**config.mk**
```make
export PLATFORM = asap7
export DESIGN_NAME = seq_divider
export DESIGN_NICKNAME = d
export VERILOG_FILES = /design/src/rtl/div_pkg.sv /design/src/rtl/div_step.sv /design/src/rtl/seq_divider.sv
export SDC_FILE = /design/constraint.sdc
export NUM_CORES = 1
export LEC_CHECK = 0
export BUFFER_PORTS_ARGS = -buffer_cell BUFx4_ASAP7_75t_R
export CAP_MARGIN = 25
export CORE_ASPECT_RATIO = 0.8
export CORE_MARGIN = 1.2
export CORE_UTILIZATION = 50
export CORNER = BC
export CTS_CLUSTER_DIAMETER = 8
export DETAILED_ROUTE_END_ITERATION = 8
export PLACE_DENSITY = 0.75
export SLEW_MARGIN = 20
export SYNTH_ARGS = -nofsm -noshare
export SYNTH_HDL_FRONTEND = slang
export SYNTH_SLANG_ARGS = --single-unit
```
**constraint.sdc**
```tcl
# times in ps, capacitances in fF
create_clock -name clk -period 200 [get_ports clk]
set_input_delay 30 -clock clk [delete_from_list [all_inputs] [get_ports clk]]
set_output_delay 30 -clock clk [all_outputs]
set_load 5 [all_outputs]
```
**src/rtl/div_pkg.sv**
```systemverilog
// Shared definitions for the sequential restoring divider: FSM state
// encoding and a helper that sizes the iteration counter.
package div_pkg;

  typedef enum logic [1:0] {
    IDLE = 2'd0,
    RUN  = 2'd1,
    DONE = 2'd2
  } state_t;

  // Bits needed to hold the iteration count 0..w inclusive.
  function automatic int cnt_width(input int w);
    return $clog2(w + 1);
  endfunction

endpackage

```
**src/rtl/div_step.sv**
```systemverilog
// One restoring-division step: shift the next dividend bit into the
// partial remainder, subtract the divisor if it fits, emit the quotient bit.
module div_step
  import div_pkg::*;
#(
  parameter int DWIDTH = 4
) (
  input  logic [DWIDTH:0]   p_in,
  input  logic              bit_in,
  input  logic [DWIDTH-1:0] divisor,
  output logic [DWIDTH:0]   p_out,
  output logic              q_bit
);

  // Between steps the partial remainder is always below the divisor, so
  // its MSB is zero and drops out of the shift.
  logic              unused_p_msb;
  logic [DWIDTH:0]   p_shift;
  logic [DWIDTH:0]   dvs_ext;

  assign unused_p_msb = p_in[DWIDTH];
  assign p_shift      = {p_in[DWIDTH-1:0], bit_in};
  assign dvs_ext      = {1'b0, divisor};

  // Trial subtraction; keep the difference only when it does not underflow.
  always_comb begin
    q_bit = 1'b0;
    p_out = p_shift;
    if (p_shift >= dvs_ext) begin
      q_bit = 1'b1;
      p_out = p_shift - dvs_ext;
    end
  end

endmodule

```
**src/rtl/seq_divider.sv**
```systemverilog
// Sequential restoring divider: WIDTH-bit dividend by DWIDTH-bit divisor,
// one quotient bit per clock, start/busy/done handshake, divide-by-zero flag.
module seq_divider
  import div_pkg::*;
#(
  parameter int WIDTH  = 8,
  parameter int DWIDTH = 4
) (
  input  logic              clk,
  input  logic              rst,
  input  logic              start,
  input  logic [WIDTH-1:0]  dividend,
  input  logic [DWIDTH-1:0] divisor,
  output logic              busy,
  output logic              done,
  output logic [WIDTH-1:0]  quotient,
  output logic [DWIDTH-1:0] remainder,
  output logic              div_by_zero
);

  localparam int               CNT_W    = cnt_width(WIDTH);
  localparam logic [CNT_W-1:0] CNT_LOAD = CNT_W'(WIDTH);
  localparam logic [CNT_W-1:0] CNT_ONE  = CNT_W'(1);

  state_t state_reg, state_next;

  logic [WIDTH-1:0]  s_reg,    s_next;     // dividend shifting out, quotient shifting in
  logic [DWIDTH:0]   p_reg,    p_next;     // partial remainder
  logic [CNT_W-1:0]  cnt_reg,  cnt_next;   // steps still to run
  logic [DWIDTH-1:0] dvs_reg,  dvs_next;   // divisor captured at the accepting edge
  logic [WIDTH-1:0]  quot_reg, quot_next;
  logic [DWIDTH-1:0] rem_reg,  rem_next;
  logic              dbz_reg,  dbz_next;

  logic [DWIDTH:0]   step_p;
  logic              step_q;

  div_step #(
    .DWIDTH(DWIDTH)
  ) u_step (
    .p_in    (p_reg),
    .bit_in  (s_reg[WIDTH-1]),
    .divisor (dvs_reg),
    .p_out   (step_p),
    .q_bit   (step_q)
  );

  // State register; reset aborts any operation in flight.
  always_ff @(posedge clk or posedge rst) begin
    if (rst) begin
      state_reg <= IDLE;
    end else begin
      state_reg <= state_next;
    end
  end

  // Next-state and datapath update: accept in IDLE/DONE, iterate in RUN.
  always_comb begin
    state_next = state_reg;
    s_next     = s_reg;
    p_next     = p_reg;
    cnt_next   = cnt_reg;
    dvs_next   = dvs_reg;
    quot_next  = quot_reg;
    rem_next   = rem_reg;
    dbz_next   = dbz_reg;

    case (state_reg)
      IDLE, DONE: begin
        state_next = IDLE;
        if (start) begin
          if (divisor == '0) begin
            // No iterations: the result is defined directly.
            quot_next  = '1;
            rem_next   = '0;
            dbz_next   = 1'b1;
            state_next = DONE;
          end else begin
            s_next     = dividend;
            p_next     = '0;
            cnt_next   = CNT_LOAD;
            dvs_next   = divisor;
            state_next = RUN;
          end
        end
      end

      RUN: begin
        s_next   = {s_reg[WIDTH-2:0], step_q};
        p_next   = step_p;
        cnt_next = cnt_reg - CNT_ONE;
        if (cnt_reg == CNT_ONE) begin
          // Last step: publish the freshly completed quotient/remainder.
          quot_next  = {s_reg[WIDTH-2:0], step_q};
          rem_next   = step_p[DWIDTH-1:0];
          dbz_next   = 1'b0;
          state_next = DONE;
        end
      end

      default: begin
        state_next = IDLE;
      end
    endcase
  end

  // Datapath and result registers.
  always_ff @(posedge clk or posedge rst) begin
    if (rst) begin
      s_reg    <= '0;
      p_reg    <= '0;
      cnt_reg  <= '0;
      dvs_reg  <= '0;
      quot_reg <= '0;
      rem_reg  <= '0;
      dbz_reg  <= 1'b0;
    end else begin
      s_reg    <= s_next;
      p_reg    <= p_next;
      cnt_reg  <= cnt_next;
      dvs_reg  <= dvs_next;
      quot_reg <= quot_next;
      rem_reg  <= rem_next;
      dbz_reg  <= dbz_next;
    end
  end

  // Handshake flags decode straight from the registered state.
  assign busy        = (state_reg == RUN);
  assign done        = (state_reg == DONE);
  assign quotient    = quot_reg;
  assign remainder   = rem_reg;
  assign div_by_zero = dbz_reg;

endmodule

```
Yosys cells after proc, flatten, opt, wreduce, memory -nomap -nowiden
Index checks and enable logic that the tools add are counted.

Register bits: 35. Latch bits: 0. RAM bits: 0. Bits in read-only memories: 0. Input bits: 15. Output and inout bits: 15. Logic and storage cells: 53. Memories kept: 0.

$add $sub $neg: 2. Multipliers: 0. Div/mod/pow operators: 0. Magnitude comparators: 1. Eq/ne operators: 7. Shift operators: 0. Mux-type cells: 27. Bitwise logic cells: 1. Reduce and logical (&&, ||, !) cells: 7.

Operators with widths (count): $mux 8 (5); $mux 4 (8); $pmux 8 s2 (2); $pmux 4 s2 (3); $mux 2 (3); $ne 2x2->1 const B (3); $reduce_and 3->1 (2); $ge 5x4->1 (1); $eq 4x1->1 const B (1); $logic_not 4->1 (1); $mux 1 (4); $pmux 2 s2 (1); $reduce_and 4->1 (1); $sub 4x1->4 const B (1); $sub 4x4->4 (1); $eq 2x1->1 const B (1); $eq 2x2->1 const B (1); $logic_not 2->1 (1); $ne 2x1->1 const B (1); $pmux 1 s2 (1); $reduce_bool 2->1 (1); $reduce_or 2->1 (1); $not 1->1 (1).

Longest topological paths before layout
Gate-level depths: netlist of the first run.

Word-level depth: 4. Gate-level depth with buffers: 8.

Modules after synthesis
Synthesis of the first run repeated with hierarchy kept, for this count alone.

Cells, all modules: 203. Area, all modules: 29.422 sq um.

Modules (own cells, without submodules): seq_divider (instances 1, cells an instance 167, area each 25.763 sq um); div_step (instances 1, cells an instance 36, area each 3.660 sq um).

Worst setup path before layout of the first run
Ideal clock, no wire load.

Path type: register to register. From: register p_reg[0]. To: register rem_reg[2], in the netlist remainder[2]. Arrival: 167.6 ps. Data required time: 184.6 ps. Slack: 17.0 ps. Stages on the path, launching flop included: 7. Buffers on the path: 0. Cell sequence: DFFASRHQNx1 -> INVx1 -> FAx1 -> XNOR2x2 -> OR2x2 -> AO221x1 -> AOI22x1.

Word-level cells in the longest chain between the ends: 4.

Ends and longest elaborated chain: start: declaration (line seq_divider.sv:28) `logic [DWIDTH:0] p_reg, p_next;`; start signal: assignment (line seq_divider.sv:119) `p_reg <= p_next;`; $sub 4x4->4 or $ge 5x4->1 (tied branches) (line div_step.sv:31, div_step.sv:29); $mux 4 * (line div_step.sv:29) `if (p_shift >= dvs_ext) begin`; $mux 4 * (line seq_divider.sv:92) `if (cnt_reg == CNT_ONE) begin`; $pmux 4 s2 * (line seq_divider.sv:68) `case (state_reg)`; end signal: assignment (line seq_divider.sv:123) `rem_reg <= rem_next;`; end: declaration (line seq_divider.sv:32) `logic [DWIDTH-1:0] rem_reg, rem_next;`.

Mark *: on every way between the ends. The rest lies on a longest branch, timed or not. The select of a mux whose other input is x is not followed. A chain may end at the register's enable or synchronous reset.

Worst setup path in the final report of the first run
From: register s_reg[7]. To: register rem_reg[2], in the netlist remainder[2].

Word-level cells in the longest chain between the ends: 4.

Ends and longest elaborated chain: start: declaration (line seq_divider.sv:27) `logic [WIDTH-1:0] s_reg, s_next;`; start signal: assignment (line seq_divider.sv:118) `s_reg <= s_next;`; $sub 4x4->4 or $ge 5x4->1 (tied branches) (line div_step.sv:31, div_step.sv:29); $mux 4 * (line div_step.sv:29); $mux 4 * (line seq_divider.sv:92); $pmux 4 s2 * (line seq_divider.sv:68).

Marked as above.

==> flow_summary.toml, run 1 <==
[route]
first_iter_violations = 47
wl_per_cell_um = 1.68
dr_wl_m4_um = 50
viasPerCell = 6.48
wl_m2_um = 188
num_vias = 1957
dr_wl_m3_um = 244
routed_wl_um = 506
remaining_drc_errors = 0
postRouteAntennaNets = 0
drt_pass1_iterations = 2

[cts]
cts_tree = "built"
htreeDepth = 2
cts_hold_buf = 0
cts_sinks = 35
root_buffer = "BUFx2"
clock_path_buffers = 2
path_clk_slew_ps = 23
cts_inserted_buffers = 5
clock_latency_ps = 37

[pwr]
p_int_uw = 1010
clock_power_share = 0.103
leakage_uw = 0.0179
peakVddDrop_mv = 10.6
p_per_area_mw_per_mm2 = 49400
pwr-share-comb = 0.562
switchingPower_uw = 715
seqPwrFrac = 0.336
switching_share = 0.416

[timing]
fin_crit_ps = 195
clock-skew-final_ps = 3.17
maxSlewViolCount = 0
fmax_mhz = 5140
hold_viol = 0
rsz0062_at_grt = "no"
fin_hold_ws_ps = 11.1
finalSetupViolations = 0
finalSetupTns_ps = 0
tightest_slew_ps = 86.8
relSlewSlack = 0.729
layout_worst_path_cycle_share = 0.973

[logic_synthesis]
synth-simple-area-share = 0.142
avgSynthCellArea_um2 = 0.157
synth_comb_area_leader = "compound AO/OA/AOI/OAI gates"
synth-xor-area-share = 0.0171
synthCells = 179
yosys.area.top_type_share = 0.471
synthAdderAreaFrac = 0.0119
synth_compound_area_frac = 0.267
synth_common_cells = "DFFASRHQNx1, INVx1, NAND2x1, AOI22x1, AOI21x1"
synth.ff_latch_count = 35
syn_area_um2 = 28.2
yosys.area.top_type = "DFFASRHQNx1"
ys_types = 41
synth_area_leaders = "DFFASRHQNx1, NAND2x1, AOI22x1"
synth_most_common_cell = "DFFASRHQNx1"
synth_ff_type = "DFFASRHQNx1"
ys.warnings.count = 1
synth-seq-area-share = 0.471
async_reset_ff_frac = 1.00

[critical_path]
reg2regPathDepth = 6
required_ps = 225
cp-start-kind = "flop"
worstPathArrival_ps = 219
worstSetupPathType = "reg2reg"
endpoint_kind = "flop"
crit_path_max_fanout = 7
r2r_start = "s_reg[7]"
rrSetupSlack_ps = 5
r2r_end = "remainder[2]"

[floorplanning]
start_util = 0.523
core_area_um2 = 53.9
die_y_um = 9.11
rows = 24
die_area_um2 = 98.4
pin_count = 30
die_x_um = 10.8

[cells_and_area]
register_area_um2 = 13.3
drive_above_1_share = 0.362
nets = 270
diodes = 0
multi_input_area_um2 = 12.3
area_growth_pct = 23.6
fillers = 298

[min_path]
worstHoldPathCells = 2
hp-class = "in2reg"
min_to = "dvs_reg[3]"
hp-start = "divisor[3]"

[global_route]
grt_max_degree = 36
grt_pass1_wl_um = 839
grt_usage = 0.0684
first_global_vias = 1812
grt_overflow = 0

[flow_run]
maxCapViolCount = 0

[placement]
port_buffers = 29
gp_congestion = 0.553
dp_hpwl_um = 381

[outcome]
status = "finished, final reports clean"
## worst max-delay path: stages, from the launching register on
cell and delay, ps:
DFFASRHQNx1 61, NAND2x1 16, FAx1 21, XNOR2x2 30
OR2x2 16, AO221x1 25, AOI22x1 12
## logic make-up (layout without fill, tap and decap cells)
family	after synthesis	count (layout)
AOI/OAI and AO/OA	61	61
xor gates and xnor gates	3	3
buffers and inverters	36	77
other	1	35
and+or+nand+nor	41	41
DFF	35	35
adders and majority gates	2	2
## area by class of cell
cell class | count | area share
clock buffers | 7 | 0.0222
inverters | 27 | 0.0381
multi-input cells | 107 | 0.355
flip-flops and latches | 35 | 0.381
well taps | 48 | 0.0402
tie cells | 35 | 0.0440
repair buffers | 43 | 0.120
## worst max-delay path by stage
| stage | startpoint | endpoint | slack [ps] | cells past startpoint |
|---|---|---|---|---|
| after CTS | s_reg[7] | remainder[2] | 5 | 6 |
| after detailed placement | s_reg[7] | remainder[2] | 8 | 6 |
| final | s_reg[7] | remainder[2] | 5 | 6 |
| after floorplan | p_reg[0] | remainder[2] | 17 | 6 |
| after global routing | s_reg[7] | remainder[2] | 0.002 | 6 |
| after global placement | s_reg[7] | remainder[2] | 11 | 6 |
## per-layer routing
layer  GRT usage  up-vias  share of wire
M7             0        -              0
M5        0.0254        0          0.043
M4        0.0189       27          0.099
M1             -      727              -
M6             0        0              0
M2         0.157     1072           0.37
M3         0.133      131           0.48
## cells in the final DEF (no fill, tap or decap), drive strengths merged
cell type / count
OAI21: 4
NOR2: 4
NAND2: 19
AND3: 4
AO221: 2
TIEHI: 35
AOI22: 10
AND4: 1
AO21: 10
NAND3: 1
AO32: 6
AND2: 4
XNOR2: 2
DFFASRHQN: 35
FA: 1
XOR2: 1
AO31: 2
OR4: 1
AOI21: 9
MAJ: 1
AOI211: 1
OA22: 3
OR2: 5
INV: 27
AO22: 1
OA211: 8
BUF: 50
OR5: 1
OR3: 1
OA21: 5
## timing repair
item,4_1_cts,5_1_grt
endpoints found under the setup margin,0,3
setup buffers,0,1
endpoints found under the hold margin,0,0
resized for setup,0,1
## metrics by stage
stage | total power [µW] | instance area [µm²] | setup slack (ps) | util | instances
floorplan | 1360 | 29.7 | 17.0 | - | 213
global placement | 1540 | 34.0 | 11.4 | 0.630 | 294
detailed placement | 1540 | 34.0 | 8.47 | 0.630 | 294
CTS | 1720 | 34.7 | 5.12 | 0.644 | 301
global route | 1780 | 34.8 | 0.00176 | 0.646 | 302
finish | 1720 | 34.8 | 5.41 | 0.646 | 302
## power by group through the flow
stage / sequential [µW] / clock, µW / combinational [µW]
after global placement: 585 / 0 / 952
after global routing: 586 / 187 / 1010
after CTS: 578 / 178 / 960
after floorplan: 576 / 0 / 789
after detailed placement: 587 / 0 / 957
final: 577 / 177 / 966
No activity file was read; power rests on OpenSTA's default activity.
==> run 2, diff against run 1 <==
--- a/config.mk
+++ b/config.mk
@@ -14,6 +14,7 @@
 export CTS_CLUSTER_DIAMETER = 8
 export DETAILED_ROUTE_END_ITERATION = 8
 export PLACE_DENSITY = 0.75
+export SETUP_SLACK_MARGIN = 40.0
 export SLEW_MARGIN = 20
 export SYNTH_ARGS = -nofsm -noshare
 export SYNTH_HDL_FRONTEND = slang
==> constraint.sdc (replaced) <==
# times in ps, capacitances in fF
create_clock -name clk -period 200 [get_ports clk]
set_input_delay 10 -clock clk [delete_from_list [all_inputs] [get_ports clk]]
set_output_delay 10 -clock clk [all_outputs]
set_load 5 [all_outputs]
==> flow_summary.toml, run 2 (synthesis gave the netlist of run 1 again) <==
[critical_path]
worstSetupPathType = "reg2reg"
crit_path_max_fanout = 5
r2r_start = "s_reg[7]"
r2r_end = "remainder[2]"
endpoint_kind = "flop"
rrSetupSlack_ps = 13
crit_slowest_cell = "DFFASRHQNx1"
reg2regPathDepth = 6
cp.depth = 6
cp-start-kind = "flop"
worst_path_most_repeated_cell = "AO31x2"
worstPathArrival_ps = 213
cp-endpoint = "remainder[2]"
required_ps = 225
critical_path.startpoint = "s_reg[7]"
crit_chain = "BUFx3, AO31x2, AO31x2, MAJx2, AO221x1, AOI22x1"
slowest_delay_ps = 57
cpLargestDelayFamily = "compound AO/OA/AOI/OAI gates"
cp_num_buf_inv = 1

[placement]
place_area_um2 = 33.7
dp_slack_ps = 12.0
gp_congestion = 0.539
port_buffers = 29
dp_hpwl_um = 372

[route]
dr_wl_m3_um = 267
drt_pass1_iterations = 3
first_iter_violations = 32
dr_wl_m4_um = 51
postRouteAntennaNets = 0
wl_m2_um = 193
num_vias = 2065
remaining_drc_errors = 0
routed_wl_um = 530
wl_per_cell_um = 1.63
viasPerCell = 6.33

[min_path]
hp-class = "in2reg"

[cts]
cts_tree = "built"
clock_path_buffers = 2
cts_inserted_buffers = 5
cts_sinks = 35
htreeDepth = 2
clock_latency_ps = 38
root_buffer = "BUFx2"
path_clk_slew_ps = 24

[global_route]
grt_busiest_layer = "M2"
grt_overflow = 0
grt_pass1_wl_um = 853
use_m3 = 0.135
grt_usage = 0.0699
use_m4 = 0.0214
grt_max_degree = 36
grtUsagem2 = 0.162
first_global_vias = 1883

[pwr]
p_per_area_mw_per_mm2 = 50700
leakage_uw = 0.0201
finalPower_uw = 1900
peakVddDrop_mv = 11.0

[floorplanning]
pin_count = 30
die_x_um = 10.8
start_util = 0.523
rows = 24
die_area_um2 = 98.4
die_y_um = 9.11
core_area_um2 = 53.9

[timing]
tightest_slew_ps = 79.2
clock-skew-final_ps = 3.05
rsz0062_at_grt = "yes"
fin_crit_ps = 187
finalSetupViolations = 0
layout_worst_path_cycle_share = 0.937
maxSlewViolCount = 0
hold_viol = 0
fmax_mhz = 5340
relSlewSlack = 0.753
worst_slack_ps = 12.6
finalSetupTns_ps = 0

[cells_and_area]
nets = 293
layout_common_cells = "DFFASRHQNx1, TIEHIx1, BUFx4"
diodes = 0
final_cell_area_um2 = 37.5
fin_util = 0.697
drive_above_1_share = 0.442
area_growth_pct = 33.2

[outcome]
status = "finished, final reports clean"

[flow_run]
maxCapViolCount = 0
==> run 2: cell count changes in the layout (fill, tap and decap cells not counted), sizes merged <==
| cell | change |
|---|---|
| INV | +1 |
| BUF | +23 |
==> run 2: routing by layer <==
| layer | share of wire | vias up |
|---|---|---|
| M1 | - | 773 |
| M2 | 0.36 | 1141 |
| M3 | 0.50 | 124 |
| M4 | 0.096 | 27 |
| M5 | 0.034 | 0 |
| M6 | 0 | 0 |
| M7 | 0 | - |
==> run 2: power breakdown <==
part | internal [µW] | switching, µW | total [µW]
combinational | 594 | 553 | 1150
clock | 92.5 | 90.9 | 183
sequential | 450 | 124 | 574
total | 1140 | 768 | 1900
==> run 2: metrics by stage <==
stage / hold WS, ps / instances
floorplan: 15.4 / 213
global placement: 33.3 / 289
detailed placement: 33.6 / 289
CTS: 0.207 / 311
global route: 1.35 / 326
finish: 3.04 / 326
==> run 2: worst min-delay path by stage <==
stage / cells after the start / slack (ps) / to / from
after floorplan: 1 / 15 / dvs_reg[0] / divisor[0]
after global placement: 2 / 33 / dvs_reg[0] / divisor[0]
after detailed placement: 2 / 34 / dvs_reg[0] / divisor[0]
after CTS: 3 / 0.2 / dvs_reg[2] / divisor[2]
after global routing: 4 / 1 / s_reg[6] / dividend[6]
final: 4 / 3 / s_reg[6] / dividend[6]
==> run 2: area by class of cell <==
cell class / count / area [µm²]
Sequential cell: 35 / 13.3
Tie cell: 35 / 1.53
Tap cell: 48 / 1.40
Timing Repair Buffer: 66 / 6.40
Multi-Input combinational cell: 107 / 12.7
Fill cell: 276 / 16.3
Inverter: 27 / 1.36
Clock inverter: 1 / 0.0729
Clock buffer: 7 / 0.773
==> run 2: timing repair <==
| action | in CTS | in global routing |
|---|---|---|
| resized for setup | 4 | 11 |
| endpoints found under the hold margin | 4 | 4 |
| pin swaps | 7 | 7 |
| hold buffers | 7 | 2 |
| setup buffers | 7 | 13 |
| endpoints found under the setup margin | 21 | 21 |
==> run 2: worst min-delay path: stages <==
cell     delay, ps
BUFx4           16
NAND2x1          7
OA211x2         17
AOI21x1          5
==> run 3, diff against run 2 <==
--- a/config.mk
+++ b/config.mk
@@ -5,6 +5,7 @@
 export SDC_FILE = /design/constraint.sdc
 export NUM_CORES = 1
 export LEC_CHECK = 0
+export ABC_AREA = 1
 export BUFFER_PORTS_ARGS = -buffer_cell BUFx4_ASAP7_75t_R
 export CAP_MARGIN = 25
 export CORE_ASPECT_RATIO = 0.8
@@ -15,7 +16,7 @@
 export DETAILED_ROUTE_END_ITERATION = 8
 export PLACE_DENSITY = 0.75
 export SETUP_SLACK_MARGIN = 40.0
-export SLEW_MARGIN = 20
+export SLEW_MARGIN = 5
 export SYNTH_ARGS = -nofsm -noshare
 export SYNTH_HDL_FRONTEND = slang
 export SYNTH_SLANG_ARGS = --single-unit
==> flow_summary.toml, run 3 <==
[logic_synthesis]
synth_common_cells = "DFFASRHQNx1, INVx1, NOR2x1, AO21x1, AOI21x1"
avgSynthCellArea_um2 = 0.147
synth_ff_type = "DFFASRHQNx1"
ys.warnings.count = 1
ys_types = 29
syn_area_um2 = 27.8
synthCells = 189
synth_most_common_cell = "DFFASRHQNx1"
async_reset_ff_frac = 1.00
yosys.area.top_type = "DFFASRHQNx1"
synth_area_leaders = "DFFASRHQNx1, NOR2x1, AOI21x1"
yosys.area.top_type_share = 0.476
synth.ff_latch_count = 35
synth-seq-area-share = 0.476

[placement]
port_buffers = 29
dp_hpwl_um = 345
gp_congestion = 0.522

[route]
first_iter_violations = 38
num_vias = 2028
drt_pass1_iterations = 2
postRouteAntennaNets = 0
remaining_drc_errors = 0
viasPerCell = 5.70
routed_wl_um = 521
wl_per_cell_um = 1.46

[cells_and_area]
drive_above_1_share = 0.396
layout_common_cells = "DFFASRHQNx1, TIEHIx1, BUFx4"
nets = 323
area_growth_pct = 40.2
fin_util = 0.729
diodes = 0

[cts]
cts_inserted_buffers = 5
cts_sinks = 35
clock_latency_ps = 39
path_clk_slew_ps = 26
cts_tree = "built"
clock_path_buffers = 2
root_buffer = "BUFx2"
htreeDepth = 2

[pwr]
leakage_uw = 0.0218
peakVddDrop_mv = 12.5
finalPower_uw = 2060
p_per_area_mw_per_mm2 = 52700

[critical_path]
worstSetupPathType = "reg2reg"
cp_num_buf_inv = 2
cpLargestDelayFamily = "simple AND/OR/NAND/NOR gates"
required_ps = 225
crit_slowest_cell = "DFFASRHQNx1"
worstPathArrival_ps = 199
crit_path_max_fanout = 8
slowest_delay_ps = 46
reg2regPathDepth = 9
worst_path_most_repeated_cell = "AOI21x1"
cp-start-kind = "flop"
endpoint_kind = "flop"
crit_chain = "INVx1, NOR2x1, NAND2x1, AOI21x1, OAI21x1, BUFx6f, OR2x2, NAND2x2, AOI21x1"
cp.depth = 9

[floorplanning]
rows = 24
start_util = 0.520
die_y_um = 9.07
die_x_um = 10.7
pin_count = 30
die_area_um2 = 97.5
core_area_um2 = 53.5

[timing]
finalSetupViolations = 0
clock-skew-final_ps = 3.76
tightest_slew_ps = 82.4
fin_crit_ps = 174
fmax_mhz = 5760
hold_viol = 0
rsz0062_at_grt = "yes"
finalSetupTns_ps = 0
layout_worst_path_cycle_share = 0.868
relSlewSlack = 0.743
maxSlewViolCount = 0

[min_path]
hp-class = "in2reg"
worstHoldPathCells = 4

[global_route]
grt_usage = 0.0698
first_global_vias = 1845
grt_pass1_wl_um = 844
grt_overflow = 0
grt_max_degree = 36

[flow_run]
maxCapViolCount = 0

[outcome]
status = "finished, final reports clean"
==> run 3: cell types whose count changed in the layout (fill, tap and decap cells not counted), moves of 6 or more <==
| cell | before | now |
|---|---|---|
| BUFx2 | 14 | 28 |
| AND3x1 | 3 | 12 |
| OAI22x1 | 0 | 7 |
| NAND2x1 | 14 | 5 |
| INVx1 | 20 | 27 |
| AO32x1 | 6 | 0 |
| OAI21x1 | 4 | 12 |
| AOI22x1 | 10 | 0 |
| OA211x2 | 8 | 1 |
| NOR2x1 | 4 | 20 |
| AOI21x1 | 9 | 15 |
| AO21x1 | 8 | 15 |
==> run 3: final cells by class <==
type,count,area [µm²]
flip-flops and latches,35,13.3
clock inverters,1,0.0729
multi-input cells,114,12.5
repair buffers,80,7.67
fillers,284,14.5
inverters,35,1.78
well taps,48,1.40
tie cells,35,1.53
repair inverters,1,0.0875
clock buffers,7,0.773
==> run 3: cells by family (layout without fill, tap and decap cells) <==
| kind of cell | after synthesis | in the layout | synth area share |
|---|---|---|---|
| AO/OA/AOI/OAI | 52 | 52 | 0.210 |
| flip-flops | 35 | 35 | 0.476 |
| other | 1 | 35 | 0.00157 |
| XOR/XNOR | 4 | 4 | 0.0230 |
| AND/OR/NAND/NOR | 56 | 57 | 0.193 |
| adder cells (fa/ha/maj) | 1 | 1 | 0.00733 |
| buffers and inverters | 40 | 124 | 0.0885 |
==> run 3: path summary, 6_finish.rpt <==
path | start | to | slack [ps]
setup reg to reg | s_reg[7] | remainder[3] | 26
max in group asynchronous | rst | div_by_zero | 166
setup / recovery | s_reg[7] | remainder[3] | 26
min in group asynchronous | rst | p_reg[2] | 11
hold / removal | divisor[2] | dvs_reg[2] | 10
hold reg to reg | div_by_zero | div_by_zero | 38
==> run 3: tightest hold or removal path, stage by stage <==
cell    delay [ps]
BUFx2           11
BUFx4           17
AND3x1          12
AO21x1          12
==> run 3: power by group <==
part	internal (µW)	switching, µW	total (µW)	leakage, µW
clock	92.5	91.7	184	0.000647
combinational	630	692	1320	0.0170
sequential	447	104	551	0.00414
total	1170	888	2060	0.0218
==> run 3: metal layers <==
layer  vias up  track usage  wire length, µm
M7           -            0                0
M6           0            0                0
M5           0       0.0179               15
M4          19       0.0295               57
M3          94        0.126              246
M2        1112        0.169              202
M1         803            -                -
==> run 3: per-stage QoR <==
step                std cells  worst slack [ps]  hold WS (ps)  area [µm²]
floorplan                 223              21.1          12.0        29.6
global placement          301              16.7          30.3        33.5
detailed placement        301              13.2          30.2        33.5
CTS                       343              27.3        0.0618        37.6
global route              356              17.8          8.37        39.0
finish                    356              26.4          10.2        39.0
==> run 3: what timing repair did <==
item | CTS | global route
cloned | 3 | 0
setup buffers | 10 | 11
gates resized for setup | 10 | 11
hold buffers | 21 | 2
pin swaps | 9 | 9
hold endpoints to repair | 11 | 2
endpoints found under the setup margin | 29 | 30
